$ cat src/rtl/cpu_pkg.sv
// rtl/cpu_pkg.sv - shared CPU front-end types, widths and instruction field positions
package cpu_pkg;

    localparam int PC_W       = 8;
    localparam int INSTR_W    = 16;
    localparam int OPCODE_MSB = 15;
    localparam int OPCODE_LSB = 12;
    localparam int OPCODE_W   = OPCODE_MSB - OPCODE_LSB + 1;

    typedef enum logic [1:0] {
        ST_IDLE   = 2'd0,
        ST_FETCH  = 2'd1,
        ST_DECODE = 2'd2
    } fetch_state_e;

    function automatic logic [OPCODE_W-1:0] opcode_of(input logic [INSTR_W-1:0] instr);
        return instr[OPCODE_MSB:OPCODE_LSB];
    endfunction

endpackage

$ cat src/rtl/program_counter.sv
// rtl/program_counter.sv - program counter with load, modulo increment and hold
module program_counter #(
    parameter int              PC_W     = 8,
    parameter logic [PC_W-1:0] RESET_PC = '0
) (
    input  logic            clk,
    input  logic            rst_n,
    input  logic            i_load,
    input  logic            i_inc,
    input  logic [PC_W-1:0] i_target,
    output logic [PC_W-1:0] o_pc
);

    logic [PC_W-1:0] r_pc;

    // Load wins over increment; increment wraps naturally at 2^PC_W.
    always_ff @(posedge clk) begin
        if (!rst_n) begin
            r_pc <= RESET_PC;
        end else if (i_load) begin
            r_pc <= i_target;
        end else if (i_inc) begin
            r_pc <= r_pc + 1'b1;
        end
    end

    assign o_pc = r_pc;

endmodule

$ cat src/rtl/fetch_unit.sv
// rtl/fetch_unit.sv - instruction fetch FSM with registered instruction for decode
module fetch_unit #(
    parameter int              PC_W     = cpu_pkg::PC_W,
    parameter logic [PC_W-1:0] RESET_PC = '0
) (
    input  logic                         clk,
    input  logic                         rst_n,
    output logic                         mem_req,
    output logic [PC_W-1:0]              mem_addr,
    input  logic [cpu_pkg::INSTR_W-1:0]  mem_rdata,
    input  logic                         mem_ack,
    input  logic                         stall,
    input  logic                         pc_jump,
    input  logic                         pc_branch,
    input  logic [PC_W-1:0]              target_adr,
    output logic [cpu_pkg::INSTR_W-1:0]  instruction,
    output logic                         instr_valid,
    output logic [PC_W-1:0]              pc
);
    import cpu_pkg::*;

    fetch_state_e       r_state;
    logic [INSTR_W-1:0] r_instr;
    logic               r_valid;
    logic               w_leave;
    logic               w_redirect;
    logic               w_inc;
    logic [PC_W-1:0]    w_pc;

    // Redirects only count on the cycle DECODE actually hands over to FETCH.
    assign w_leave    = (r_state == ST_DECODE) && !stall;
    assign w_redirect = w_leave && (pc_jump || pc_branch);
    assign w_inc      = w_leave && !(pc_jump || pc_branch);

    program_counter #(
        .PC_W     (PC_W),
        .RESET_PC (RESET_PC)
    ) u_pc (
        .clk      (clk),
        .rst_n    (rst_n),
        .i_load   (w_redirect),
        .i_inc    (w_inc),
        .i_target (target_adr),
        .o_pc     (w_pc)
    );

    always_ff @(posedge clk) begin
        if (!rst_n) begin
            r_state <= ST_IDLE;
            r_instr <= '0;
            r_valid <= 1'b0;
        end else begin
            case (r_state)
                ST_IDLE: begin
                    r_state <= ST_FETCH;
                end
                ST_FETCH: begin
                    if (mem_ack) begin
                        r_instr <= mem_rdata;
                        r_valid <= 1'b1;
                        r_state <= ST_DECODE;
                    end
                end
                ST_DECODE: begin
                    if (w_leave) begin
                        r_valid <= 1'b0;
                        r_state <= ST_FETCH;
                    end
                end
                default: begin
                    r_state <= ST_IDLE;
                end
            endcase
        end
    end

    // The request is a pure function of state, so a reset drops it on the next cycle.
    assign mem_req     = (r_state == ST_FETCH);
    assign mem_addr    = w_pc;
    assign pc          = w_pc;
    assign instruction = r_instr;
    assign instr_valid = r_valid;

endmodule

$ cat config.mk
export PLATFORM = ihp-sg13g2
export DESIGN_NAME = fetch_unit
export DESIGN_NICKNAME = d
export VERILOG_FILES = /design/src/rtl/cpu_pkg.sv /design/src/rtl/program_counter.sv /design/src/rtl/fetch_unit.sv
export SDC_FILE = /design/constraint.sdc
export NUM_CORES = 1
export LEC_CHECK = 0
export ABC_AREA = 0
export BUFFER_PORTS_ARGS = -buffer_cell sg13g2_buf_2
export CAP_MARGIN = 20
export CELL_PAD_IN_SITES_DETAIL_PLACEMENT = 0
export CELL_PAD_IN_SITES_GLOBAL_PLACEMENT = 1
export CORE_MARGIN = 22
export CORE_UTILIZATION = 40
export CTS_CLUSTER_DIAMETER = 30
export CTS_CLUSTER_SIZE = 7
export DETAILED_ROUTE_END_ITERATION = 12
export PLACE_DENSITY_LB_ADDON = 0.1
export SLEW_MARGIN = 0
export SYNTH_ARGS = -nofsm -noshare
export SYNTH_HDL_FRONTEND = slang
export SYNTH_SLANG_ARGS = --single-unit
$ cat constraint.sdc
create_clock -name clk -period 1.5 [get_ports clk]
set_clock_uncertainty 0.1 [all_clocks]
set_input_delay 0.075 -clock clk [delete_from_list [all_inputs] [get_ports clk]]
set_output_delay 0.075 -clock clk [all_outputs]
set_load 0.005 [all_outputs]
# After elaboration in Yosys (flattened, before gate mapping)
# Cells that the tools add are included.
# totals
word_cells	29
in_bits	30
latch_bits	0
rom_bits	0
memories	0
regBits	27
ram_bits	0
# classes
n_lt_le_gt_ge	0
mux	8
add_sub_neg	1
div_mod_pow	0
eq_ne	4
shifts	0
n_mul	0
bitwise	0
n_reduce_logical	12
# ops
cell	n
2-to-1 mux 8 bit	2
adder 8 x 1 -> 8 bit (second input constant)	1
case mux 2 bit (3 select lines)	1
2-to-1 mux 2 bit	2
AND reduction 2 bit	2
nonzero test 2 bit	2
logical AND 1 bit	3
AND reduction 3 bit	1
== test 2 x 1 -> 1 bit (second input constant)	1
== test 2 bit (second input constant)	1
logical NOT 1 bit	2
logical NOT 2 bit	1
2-to-1 mux 1 bit	2
inequality test 2 x 1 -> 1 bit (second input constant)	1
inequality test 2 bit (second input constant)	1
case mux 1 bit (2 select lines)	1
logical OR 1 bit	1

# Logic depth before layout (Yosys ltp)
# Gate-level depths: netlist (run 1).
# depth
depth_word	5
mapped_depth	6
ltp_nobuf	4

# Cells and area by module
# A second synthesis (run 1) with hierarchy kept.
# hier_totals
hier_cells	150
hier_area_um2	2520.2
# modules_own_cells
module	area_each_um2	seq_area_each_um2	cells_each	instances
fetch_unit	1711.0	930.8	100	1
program_counter	809.2	391.9	50	1

# Worst setup path before layout (run 1)
# No wires, ideal clock.
# synth_timing
kind	register -> register
start	register u_pc.r_pc[0] (netlist: u_pc.o_pc[0])
end	register u_pc.r_pc[6] (netlist: u_pc.o_pc[6])
path_buffers	0
required_time_ps	1282
path_stages_with_launch	5
slack_ps	509
setup_time_ps	118
arrival_ps	773
cell_sequence	dfrbpq_1 > nand3_1 > nor3_2 > nand4_1 > and4_1
# synth_between
elab_chain_cells	3
# synth_lines
item	line	source
from (decl)	program_counter.sv:14	logic [PC_W-1:0] r_pc;
from (signal assigned)	program_counter.sv:21	r_pc <= i_target;
from (signal assigned)	program_counter.sv:23	r_pc <= r_pc + 1'b1;
adder 8 x 1 -> 8 bit	program_counter.sv:23	
2-to-1 mux 8 bit	program_counter.sv:22	end else if (i_inc) begin
2-to-1 mux 8 bit	program_counter.sv:20	end else if (i_load) begin
# Every way passes these cells. The select of a mux whose other input is x is not followed.
# A chain may end at the register's enable or synchronous reset.

# Worst setup path after layout (run 1)
# layout_timing
start	register r_state[0]
end	register r_instr[3] (netlist: instruction[3])
# layout_between
elab_chain_cells	2
# layout_lines
item	line	source
from (decl)	fetch_unit.sv:22	fetch_state_e r_state;
from (signal assigned)	fetch_unit.sv:49	r_state <= ST_IDLE;
from (signal assigned)	fetch_unit.sv:55	r_state <= ST_FETCH;
from (signal assigned)	fetch_unit.sv:61	r_state <= ST_DECODE;
== test 2 x 1 -> 1 bit	fetch_unit.sv:53	case (r_state)
AND reduction 2 bit (no line)	-	
to (signal assigned)	fetch_unit.sv:59	r_instr <= mem_rdata;
to (decl)	fetch_unit.sv:23	logic [INSTR_W-1:0] r_instr;
# Every way passes these cells.

==> results.cfg, run 1 <==
[timing]
period_minus_slack_ps = 1200
tightestPinTransition_ps = 231
period_share_pct = 80.2
rsz0062_at_grt = no
hold_viol_final = 0
slew_violations = 0
setup_tns_ps = 0
relSlewSlack_pct = 90.8
drv_fanout = 0
setup_viol = 0
fmax_mhz = 831

[die]
tap_cells = 0
die_y_um = 124
io_pins = 64
die_w_um = 124
initial_core_util_pct = 40.6
dieArea_mm2 = 0.0155
core_mm2 = 0.00636
num_rows = 21

[power_and_ir_drop]
total_power_mw = 1.46
vdd_ir_drop_max_mv = 5.74
cellPowerDensity_mw_per_mm2 = 400
p_leak_nw = 186

[worst_setup_path]
cp_cell_sequence = nor2b_2 > buf_1 > buf_1 > nand3_1 > a21oi_1
ff2ff_setup_slack_ps = 300
setup.worst_path.end_class = register
critical_path.top_delay_family = buffers and inverters
setup.worst_path.start = r_state[0]
path_max_fanout = 8
required_ps = 1460
critPathKind = register to register
cp.arrival_ps = 1170
cp_num_buf_inv = 2
r2r_start = r_state[0]
critPathSlowestCell = dfrbpq_1
critPathLaunchType = register
cp_common_cell = buf_1
cpPeakStageDelay_ps = 210

[clocking]
worstSkewPairLatency_ps = 200
clk_pin_slew_worst_paths_ps = 50
htreeDepth = 2
cts_buffers = 5
cts_setup_buffers = 0
clockBufferDepth = 2
cts_tree = done
cts_hold_buf = 19
cts_sinks = 27
cts_resized = 0
cts_root_buffer = buf_4

[yosys]
syn-instance-count = 166
netlist_area_mm2 = 0.00259
synth.distinct_cells = 27
ys_seq_area_share_pct = 51.2
ys_seq_elements = 27
synthFlopType = dfrbpq_1
syn_avg_cell_area_um2 = 15.6
synth_warnings = 1

[layout]
regArea_mm2 = 0.00132
fillCellCount = 367
diodes = 0
nets = 307
multi_input_area_mm2 = 0.00105
drive_above_1_share_pct = 26.8
syn2layout_area_growth_pct = 41.7

[flow_run]
max-cap-violations = 0

[drt]
antenna_left = 0
drt_iter0_markers = 40
drcViolationCount = 0
wl_um = 6440
first_pass_iters = 4
routedWlPerCell_um = 23.3
vias = 1408
via_per_inst = 5.10

[hold_path]
hold_start = mem_ack
hold_path_class = primary input to register

[run_status]
status = complete, no violations

[global_route]
gr-total-overflow = 0
grt_max_degree = 9
grt_pass1_wl_um = 9880
grt_antenna_before_repair = 0
grt_usage_pct = 5.83
first_global_vias = 1478

[place]
dp_hpwl_um = 5000
port_buffers = 63
gp_congestion = 0.548
## final timing paths
path                                         to  cells past startpoint
worst min register to register   instruction[0]                      2
worst max-delay path             instruction[3]                      5
worst min-delay path            instruction[11]                      3
worst max register to register   instruction[3]                      5
## cell type report
type | instances | area share, %
Tie cell | 27 | 5.35
Clock inverter | 1 | 0.149
Sequential cell | 27 | 36.1
Multi-Input combinational cell | 116 | 28.8
Timing Repair Buffer | 96 | 27.0
Clock buffer | 5 | 1.98
Inverter | 4 | 0.594
## state kept, by name, summed over array words and instances (netlist names)
name / count
r_state: 2
instr_valid: 1
u_pc.o_pc: 8
instruction: 16
## metrics by stage
stage	instance area, µm²	setup WS (ps)	hold WS (ps)	instances	util (%)
final	3660	296	6.43	276	57.6
after global routing	3660	198	11.5	276	57.6
after CTS	3660	317	3.87	276	57.6
after detailed placement	3270	345	154	251	51.5
after global placement	3270	393	151	251	51.5
after floorplan	2770	509	61.5	192	-
## layout by cell type (no fill, tap or decap), types with 6 or more instances in the layout
cell type and count:
and2_1 7, dlygate4sd3_1 19, nand2_1 21, tiehi 27, a21oi_1 26, buf_2 63, o21ai_1 13, buf_1 13
buf_4 6, nand3_1 19, dfrbpq_1 27
## synth_stat cells (all sizes together) (2+ instances only)
| master | number | area share (%) |
|---|---|---|
| dfrbpq | 27 | 51 |
| a21oi | 26 | 9.1 |
| nand2 | 22 | 6.3 |
| nand3 | 19 | 6.7 |
| buf | 18 | 6.9 |
| o21ai | 13 | 4.6 |
| and2 | 7 | 2.5 |
| nor2 | 6 | 1.8 |
| nor3 | 6 | 2.4 |
| inv | 4 | 0.84 |
| nor4 | 4 | 1.7 |
| or2 | 3 | 1.1 |
| and3 | 2 | 0.98 |
| nand2b | 2 | 0.91 |
| nand4 | 2 | 0.84 |
## where the power goes
group | total (mW) | internal (mW) | switching, mW
clock network | 0.286 | 0.126 | 0.160
registers | 1.02 | 1.00 | 0.0114
logic | 0.163 | 0.0874 | 0.0755
total | 1.46 | 1.22 | 0.247
## metal layers
layer / vias up / track usage [%] / routed length (µm)
Metal5: - / 0 / 0
Metal4: 0 / 0.0611 / 108
Metal3: 16 / 7.97 / 2510
Metal2: 613 / 16.4 / 3820
Metal1: 779 / - / -
## worst min-delay path, stage by stage
cell and delay, ps:
buf_2 90, nand3_1 50, a21oi_1 60
## cell families (layout without fill, tap and decap cells)
logic type / Yosys count / in the layout / share of synthesized area, %
buf+inv: 22 / 106 / 7.79
simple gates: 76 / 76 / 26.7
other cells: 1 / 27 / 0.281
compound gates: 40 / 40 / 14.1
flops: 27 / 27 / 51.2
No activity file was read; power rests on OpenSTA's default activity.
==> inputs of run 2 (changes only) <==
Settings changed: ABC_AREA 0 to 1, CORE_UTILIZATION 40 to 36.
Clock period 1.5 ns to 1.2 ns, I/O delays scaled along.
==> run 2 against run 1 <==
Total power increased by 27%. Maximum frequency is 9.9% higher. First-iteration DRC count rose by 40%. Register-to-register slack worse by 190 ps. Critical path type unchanged.
==> results.cfg, run 2 <==
[yosys]
synth_comb_area_leader = compound AO/OA/AOI/OAI gates
ys_top_cells_by_area = dfrbpq_1 (55%), a21oi_1 (11%), o21ai_1 (9.0%), inv_1 (5.4%), buf_1 (3.0%)
netlist_area_mm2 = 0.00241
ys_seq_elements = 27
synth.distinct_cells = 22
synthFlopType = dfrbpq_1
yosys.area.top_type = dfrbpq_1
synth_top_area_share_pct = 54.9
ys_seq_area_share_pct = 54.9
synth_xor_area_share_pct = 0
synth_mux_area_share_pct = 0
yosysMostFrequentCell = a21oi_1
synth_warnings = 1
synth_compound_area_share_pct = 22.2
yosys-top-cells-count = a21oi_1 (29), dfrbpq_1 (27), inv_1 (24), o21ai_1 (24), buf_1 (10)
yosys.area_share.simple_pct = 10.6
syn-instance-count = 155
syn_avg_cell_area_um2 = 15.5

[power_and_ir_drop]
vdd_ir_drop_max_mv = 4.60
p_leak_nw = 201
cellPowerDensity_mw_per_mm2 = 514

[die]
tap_cells = 0
num_rows = 21
io_pins = 64
core_mm2 = 0.00648
initial_core_util_pct = 37.2
die_y_um = 126
die_w_um = 126
dieArea_mm2 = 0.0158

[global_route]
grt_pass1_wl_um = 8550
grt_antenna_before_repair = 0
first_global_vias = 1312
gr-total-overflow = 0
grt_max_degree = 9
grt_usage_pct = 4.97

[worst_setup_path]
cp_cell_sequence = nand2_2 > nor3_2 > nand3_1 > nor2b_2 > nand3_1 > nand2_1 > nand2_2 > a21oi_2
critPathLaunchType = register
critPathSlowestCell = dfrbpq_1
cp.arrival_ps = 1070
required_ps = 1180
rr_worst_depth = 8
critPathKind = register to register
r2r_start = u_pc.o_pc[1]
ff2ff_setup_slack_ps = 110
rr_endpoint = u_pc.o_pc[7]
cpPeakStageDelay_ps = 220
path_max_fanout = 4
setup.worst_path.end_class = register

[timing]
slew_violations = 0
hold_viol_final = 0
relSlewSlack_pct = 93.3
tightestPinTransition_ps = 167
fmax_mhz = 913
period_minus_slack_ps = 1090
period_share_pct = 91.2
setup_tns_ps = 0
rsz0062_at_grt = no
setup_viol = 0
drv_fanout = 0
fin_ws_ps = 105

[drt]
wl_metal4_um = 41
first_pass_iters = 4
drt_iter0_markers = 56
routedWlPerCell_um = 20.5
drcViolationCount = 0
antenna_left = 0
wl_metal3_um = 2390
metal2_length_um = 3170
vias = 1261
via_per_inst = 4.62
wl_um = 5600

[hold_path]
hold_depth = 3
hold_path_class = primary input to register
hold_start = target_adr[4]
hold_end = u_pc.o_pc[4]

[layout]
syn2layout_area_growth_pct = 50.1
diodes = 0
final_common_cell = buf_2
drive_above_1_share_pct = 29.7
nets = 304
final_cell_mix = buf_2 (64), a21oi_1 (29), dfrbpq_1 (27), tiehi (27), inv_1 (25)
final_area_mm2 = 0.00361
layout.cells.non_filler = 273
largest_register_ffs = 16

[clocking]
clockBufferDepth = 2
cts_root_buffer = buf_4
cts_resized = 0
cts_tree = done
clk_pin_slew_worst_paths_ps = 50
htreeDepth = 2
worstSkewPairLatency_ps = 190
cts_buffers = 5
cts_sinks = 27

[flow_run]
max-cap-violations = 0

[place]
pre_cts_ws_ps = 119
dp_hpwl_um = 4450
gp_congestion = 0.530
placed_cell_area_mm2 = 0.00312
dp_cells = 240
port_buffers = 63

[run_status]
status = complete, no violations
run 2: changes by cell type in the layout (fill, tap and decap cells not counted), moves of 3 or more:
cell | previous run | this run
inv_1 | 5 | 25
nand3_1 | 19 | 4
o21ai_1 | 13 | 24
dlygate4sd3_1 | 19 | 24
and2_1 | 7 | 0
nor3_1 | 5 | 1
nand2_1 | 21 | 9
nor4_1 | 4 | 0
inv_2 | 0 | 3
a21oi_1 | 26 | 29
or2_1 | 3 | 0
run 2: final cells by class:
class	instances	area (µm²)
repair buffers	101	1070
clock buffers	5	72.6
inverters	27	152
fillers	369	2860
flip-flops and latches	27	1320
multi-input cells	85	791
clock inverters	1	5.44
tie cells	27	196
run 2: how the worst max path moves through the flow:
stage	startpoint	to	slack [ps]	depth (start not counted)
final	u_pc.o_pc[1]	u_pc.o_pc[7]	110	8
after detailed placement	u_pc.o_pc[1]	u_pc.o_pc[7]	120	8
after floorplan	u_pc.o_pc[1]	u_pc.o_pc[7]	200	8
after CTS	r_state[0]	r_state[1]	30	5
after global placement	u_pc.o_pc[1]	u_pc.o_pc[7]	140	8
after global routing	u_pc.o_pc[0]	u_pc.o_pc[7]	20	8
run 2: cell families after synthesis:
| logic type | Yosys count |
|---|---|
| AOI/OAI and AO/OA | 57 |
| buffers and inverters | 42 |
| DFF | 27 |
| other | 1 |
| and+or+nand+nor | 28 |
run 2: critical path, delay by kind of cell, from the launching register on:
kind | cells | cell delay (ps)
AOI/OAI and AO/OA | 1 | 50
and+or+nand+nor | 7 | 590
DFF | 1 | 220
run 2: metrics by stage:
stage	utilization (%)	hold slack, ps	power, mW
5_1_grt	55.8	1.54	1.94
3_3_place_gp	48.1	155	1.48
6_report	55.8	4.71	1.86
2_1_floorplan	-	78.5	1.39
3_5_place_dp	48.1	154	1.48
4_1_cts	55.4	3.88	1.88
run 2: layer usage:
metal | vias to the layer above | GRT usage, % | part of all wire (%)
Metal3 | 12 | 7.52 | 43
Metal4 | 0 | 0 | 0.73
Metal2 | 519 | 13.1 | 57
Metal1 | 730 | - | -
Metal5 | - | 0 | 0
run 2: repair_timing:
action,4_1_cts,5_1_grt
hold buffers,24,0
hold endpoints to repair,22,0
setup endpoints to repair,0,1
setup buffers,0,3
run 2: power by group:
group | internal, mW | switching [mW]
clock network | 0.157 | 0.186
registers | 1.28 | 0.0169
logic | 0.125 | 0.0993
total | 1.56 | 0.302
==> inputs of run 3 (changes only) <==
Settings changed: ABC_CLOCK_PERIOD_IN_PS set to 1200, GPL_TIMING_DRIVEN set to 0.
==> run 3 against run 2 <==
Critical path depth unchanged. First-iteration DRC count decreased by 14%. Register-to-register slack hardly changed. Global-route usage rose by 0.21 points. Non-clock buffer count rose by 12. Combinational power grew 4%. Final area increased by 3.2%. Critical endpoint unchanged. Largest power group unchanged.
==> results.cfg, run 3 (synthesis gave the netlist of run 2 again) <==
[timing]
tightestPinTransition_ps = 193
hold_viol_final = 0
drv_fanout = 0
period_share_pct = 91.9
period_minus_slack_ps = 1100
fin_ws_ps = 96.9
setup_viol = 0
setup_tns_ps = 0
fmax_mhz = 907
slew_violations = 0
relSlewSlack_pct = 92.3

[layout]
final_common_cell = buf_2
syn2layout_area_growth_pct = 54.9
final_cell_mix = buf_2 (68), a21oi_1 (29), tiehi (27)
largest_register_ffs = 16
drive_above_1_share_pct = 31.2
diodes = 0
nets = 316

[flow_run]
max-cap-violations = 0

[worst_setup_path]
required_ps = 1180
cp_num_buf_inv = 1
r2r_start = u_pc.o_pc[3]
setup.worst_path.start = u_pc.o_pc[3]
worstSetupEndpoint = u_pc.o_pc[7]
setup.worst_path.end_class = register
rr_endpoint = u_pc.o_pc[7]
critPathSlowestCell = dfrbpq_1
path_max_fanout = 5
critPathLaunchType = register
cp_common_cell = nand3_1
cpPeakStageDelay_ps = 230
ff2ff_setup_slack_ps = 100
critPathKind = register to register
critical_path.top_delay_family = simple AND/OR/NAND/NOR gates
rr_worst_depth = 8
cp_num_cells = 8
cp_cell_sequence = inv_1 > nor3_2 > nand3_1 > nor2b_2 > nand3_1 > nand2_1 > nand2_2 > a21oi_2
cp.arrival_ps = 1080

[drt]
antenna_left = 0
first_pass_iters = 4
wl_um = 5860
routedWlPerCell_um = 20.6
vias = 1335
drcViolationCount = 0
via_per_inst = 4.68
drt_iter0_markers = 48

[global_route]
grt_pass1_wl_um = 8990
first_global_vias = 1410
grt_antenna_before_repair = 0
grt_max_degree = 9
grt_usage_pct = 5.18
gr-total-overflow = 0

[clocking]
cts_sinks = 27
cts_root_buffer = buf_4
cts_tree = done
cts_buffers = 5
clockBufferDepth = 2
htreeDepth = 2
worstSkewPairLatency_ps = 200
clk_pin_slew_worst_paths_ps = 50

[hold_path]
hold_start = target_adr[7]
hold_path_class = primary input to register
hold_depth = 5

[place]
pre_cts_ws_ps = 60.0
gp_congestion = 0.537
dp_hpwl_um = 4570
port_buffers = 62

[die]
dieArea_mm2 = 0.0158
initial_core_util_pct = 37.2
core_mm2 = 0.00648
io_pins = 64
die_w_um = 126
tap_cells = 0
num_rows = 21
die_y_um = 126

[power_and_ir_drop]
cellPowerDensity_mw_per_mm2 = 502
p_leak_nw = 194
total_power_mw = 1.87
vdd_ir_drop_max_mv = 3.63

[run_status]
status = complete, no violations
[run 3: cell count changes in the layout (fill, tap and decap cells not counted), sizes merged]
cell,change
buf,+12
[run 3: per-layer routing]
layer	vias to the layer above	GRT usage [%]	wire length, µm
Metal1	756	-	-
Metal2	558	13.2	3180
Metal3	21	8.15	2580
Metal4	0	0	101
Metal5	-	0	0
[run 3: metrics by stage]
stage	util [%]	cell area (µm²)	instances	hold WS [ps]
after detailed placement	49.7	3220	251	133
after global placement	48.8	3160	243	160
after CTS	56.9	3690	281	24.3
after floorplan	-	2600	181	78.5
final	57.6	3730	285	28.8
after global routing	57.6	3730	285	35.7
[run 3: layout make-up]
class                           instances  area, µm²
Fill cell                             374       2750
Sequential cell                        27       1330
Timing Repair Buffer                   98       1050
Multi-Input combinational cell         85        791
Tie cell                               27        196
Inverter                               27        156
Buffer                                 15        134
Clock buffer                            5       72.6
Clock inverter                          1       5.44
[run 3: report_power, final]
| group | total [mW] | switching [mW] | internal [mW] |
|---|---|---|---|
| Combinational | 0.233 | 0.103 | 0.130 |
| Sequential | 1.29 | 0.0159 | 1.28 |
| Clock | 0.348 | 0.191 | 0.157 |
[run 3: how the worst min path moves through the flow]
stage / endpoint / slack, ps
floorplan: u_pc.o_pc[0] / 80
global placement: u_pc.o_pc[0] / 160
detailed placement: instruction[13] / 130
CTS: u_pc.o_pc[7] / 20
global route: u_pc.o_pc[7] / 40
finish: u_pc.o_pc[7] / 30
[run 3: what timing repair did]
item	in CTS	in global routing
hold endpoints to repair	23	0
setup buffers	0	4
hold buffers	24	0
resized for setup	0	7
setup endpoints to repair	0	14
[run 3: tightest hold or removal path, cell delays in order]
cell	delay [ps]
buf_2	60
nand2_1	40
nand2_1	60
nand2_2	40
a21oi_2	40
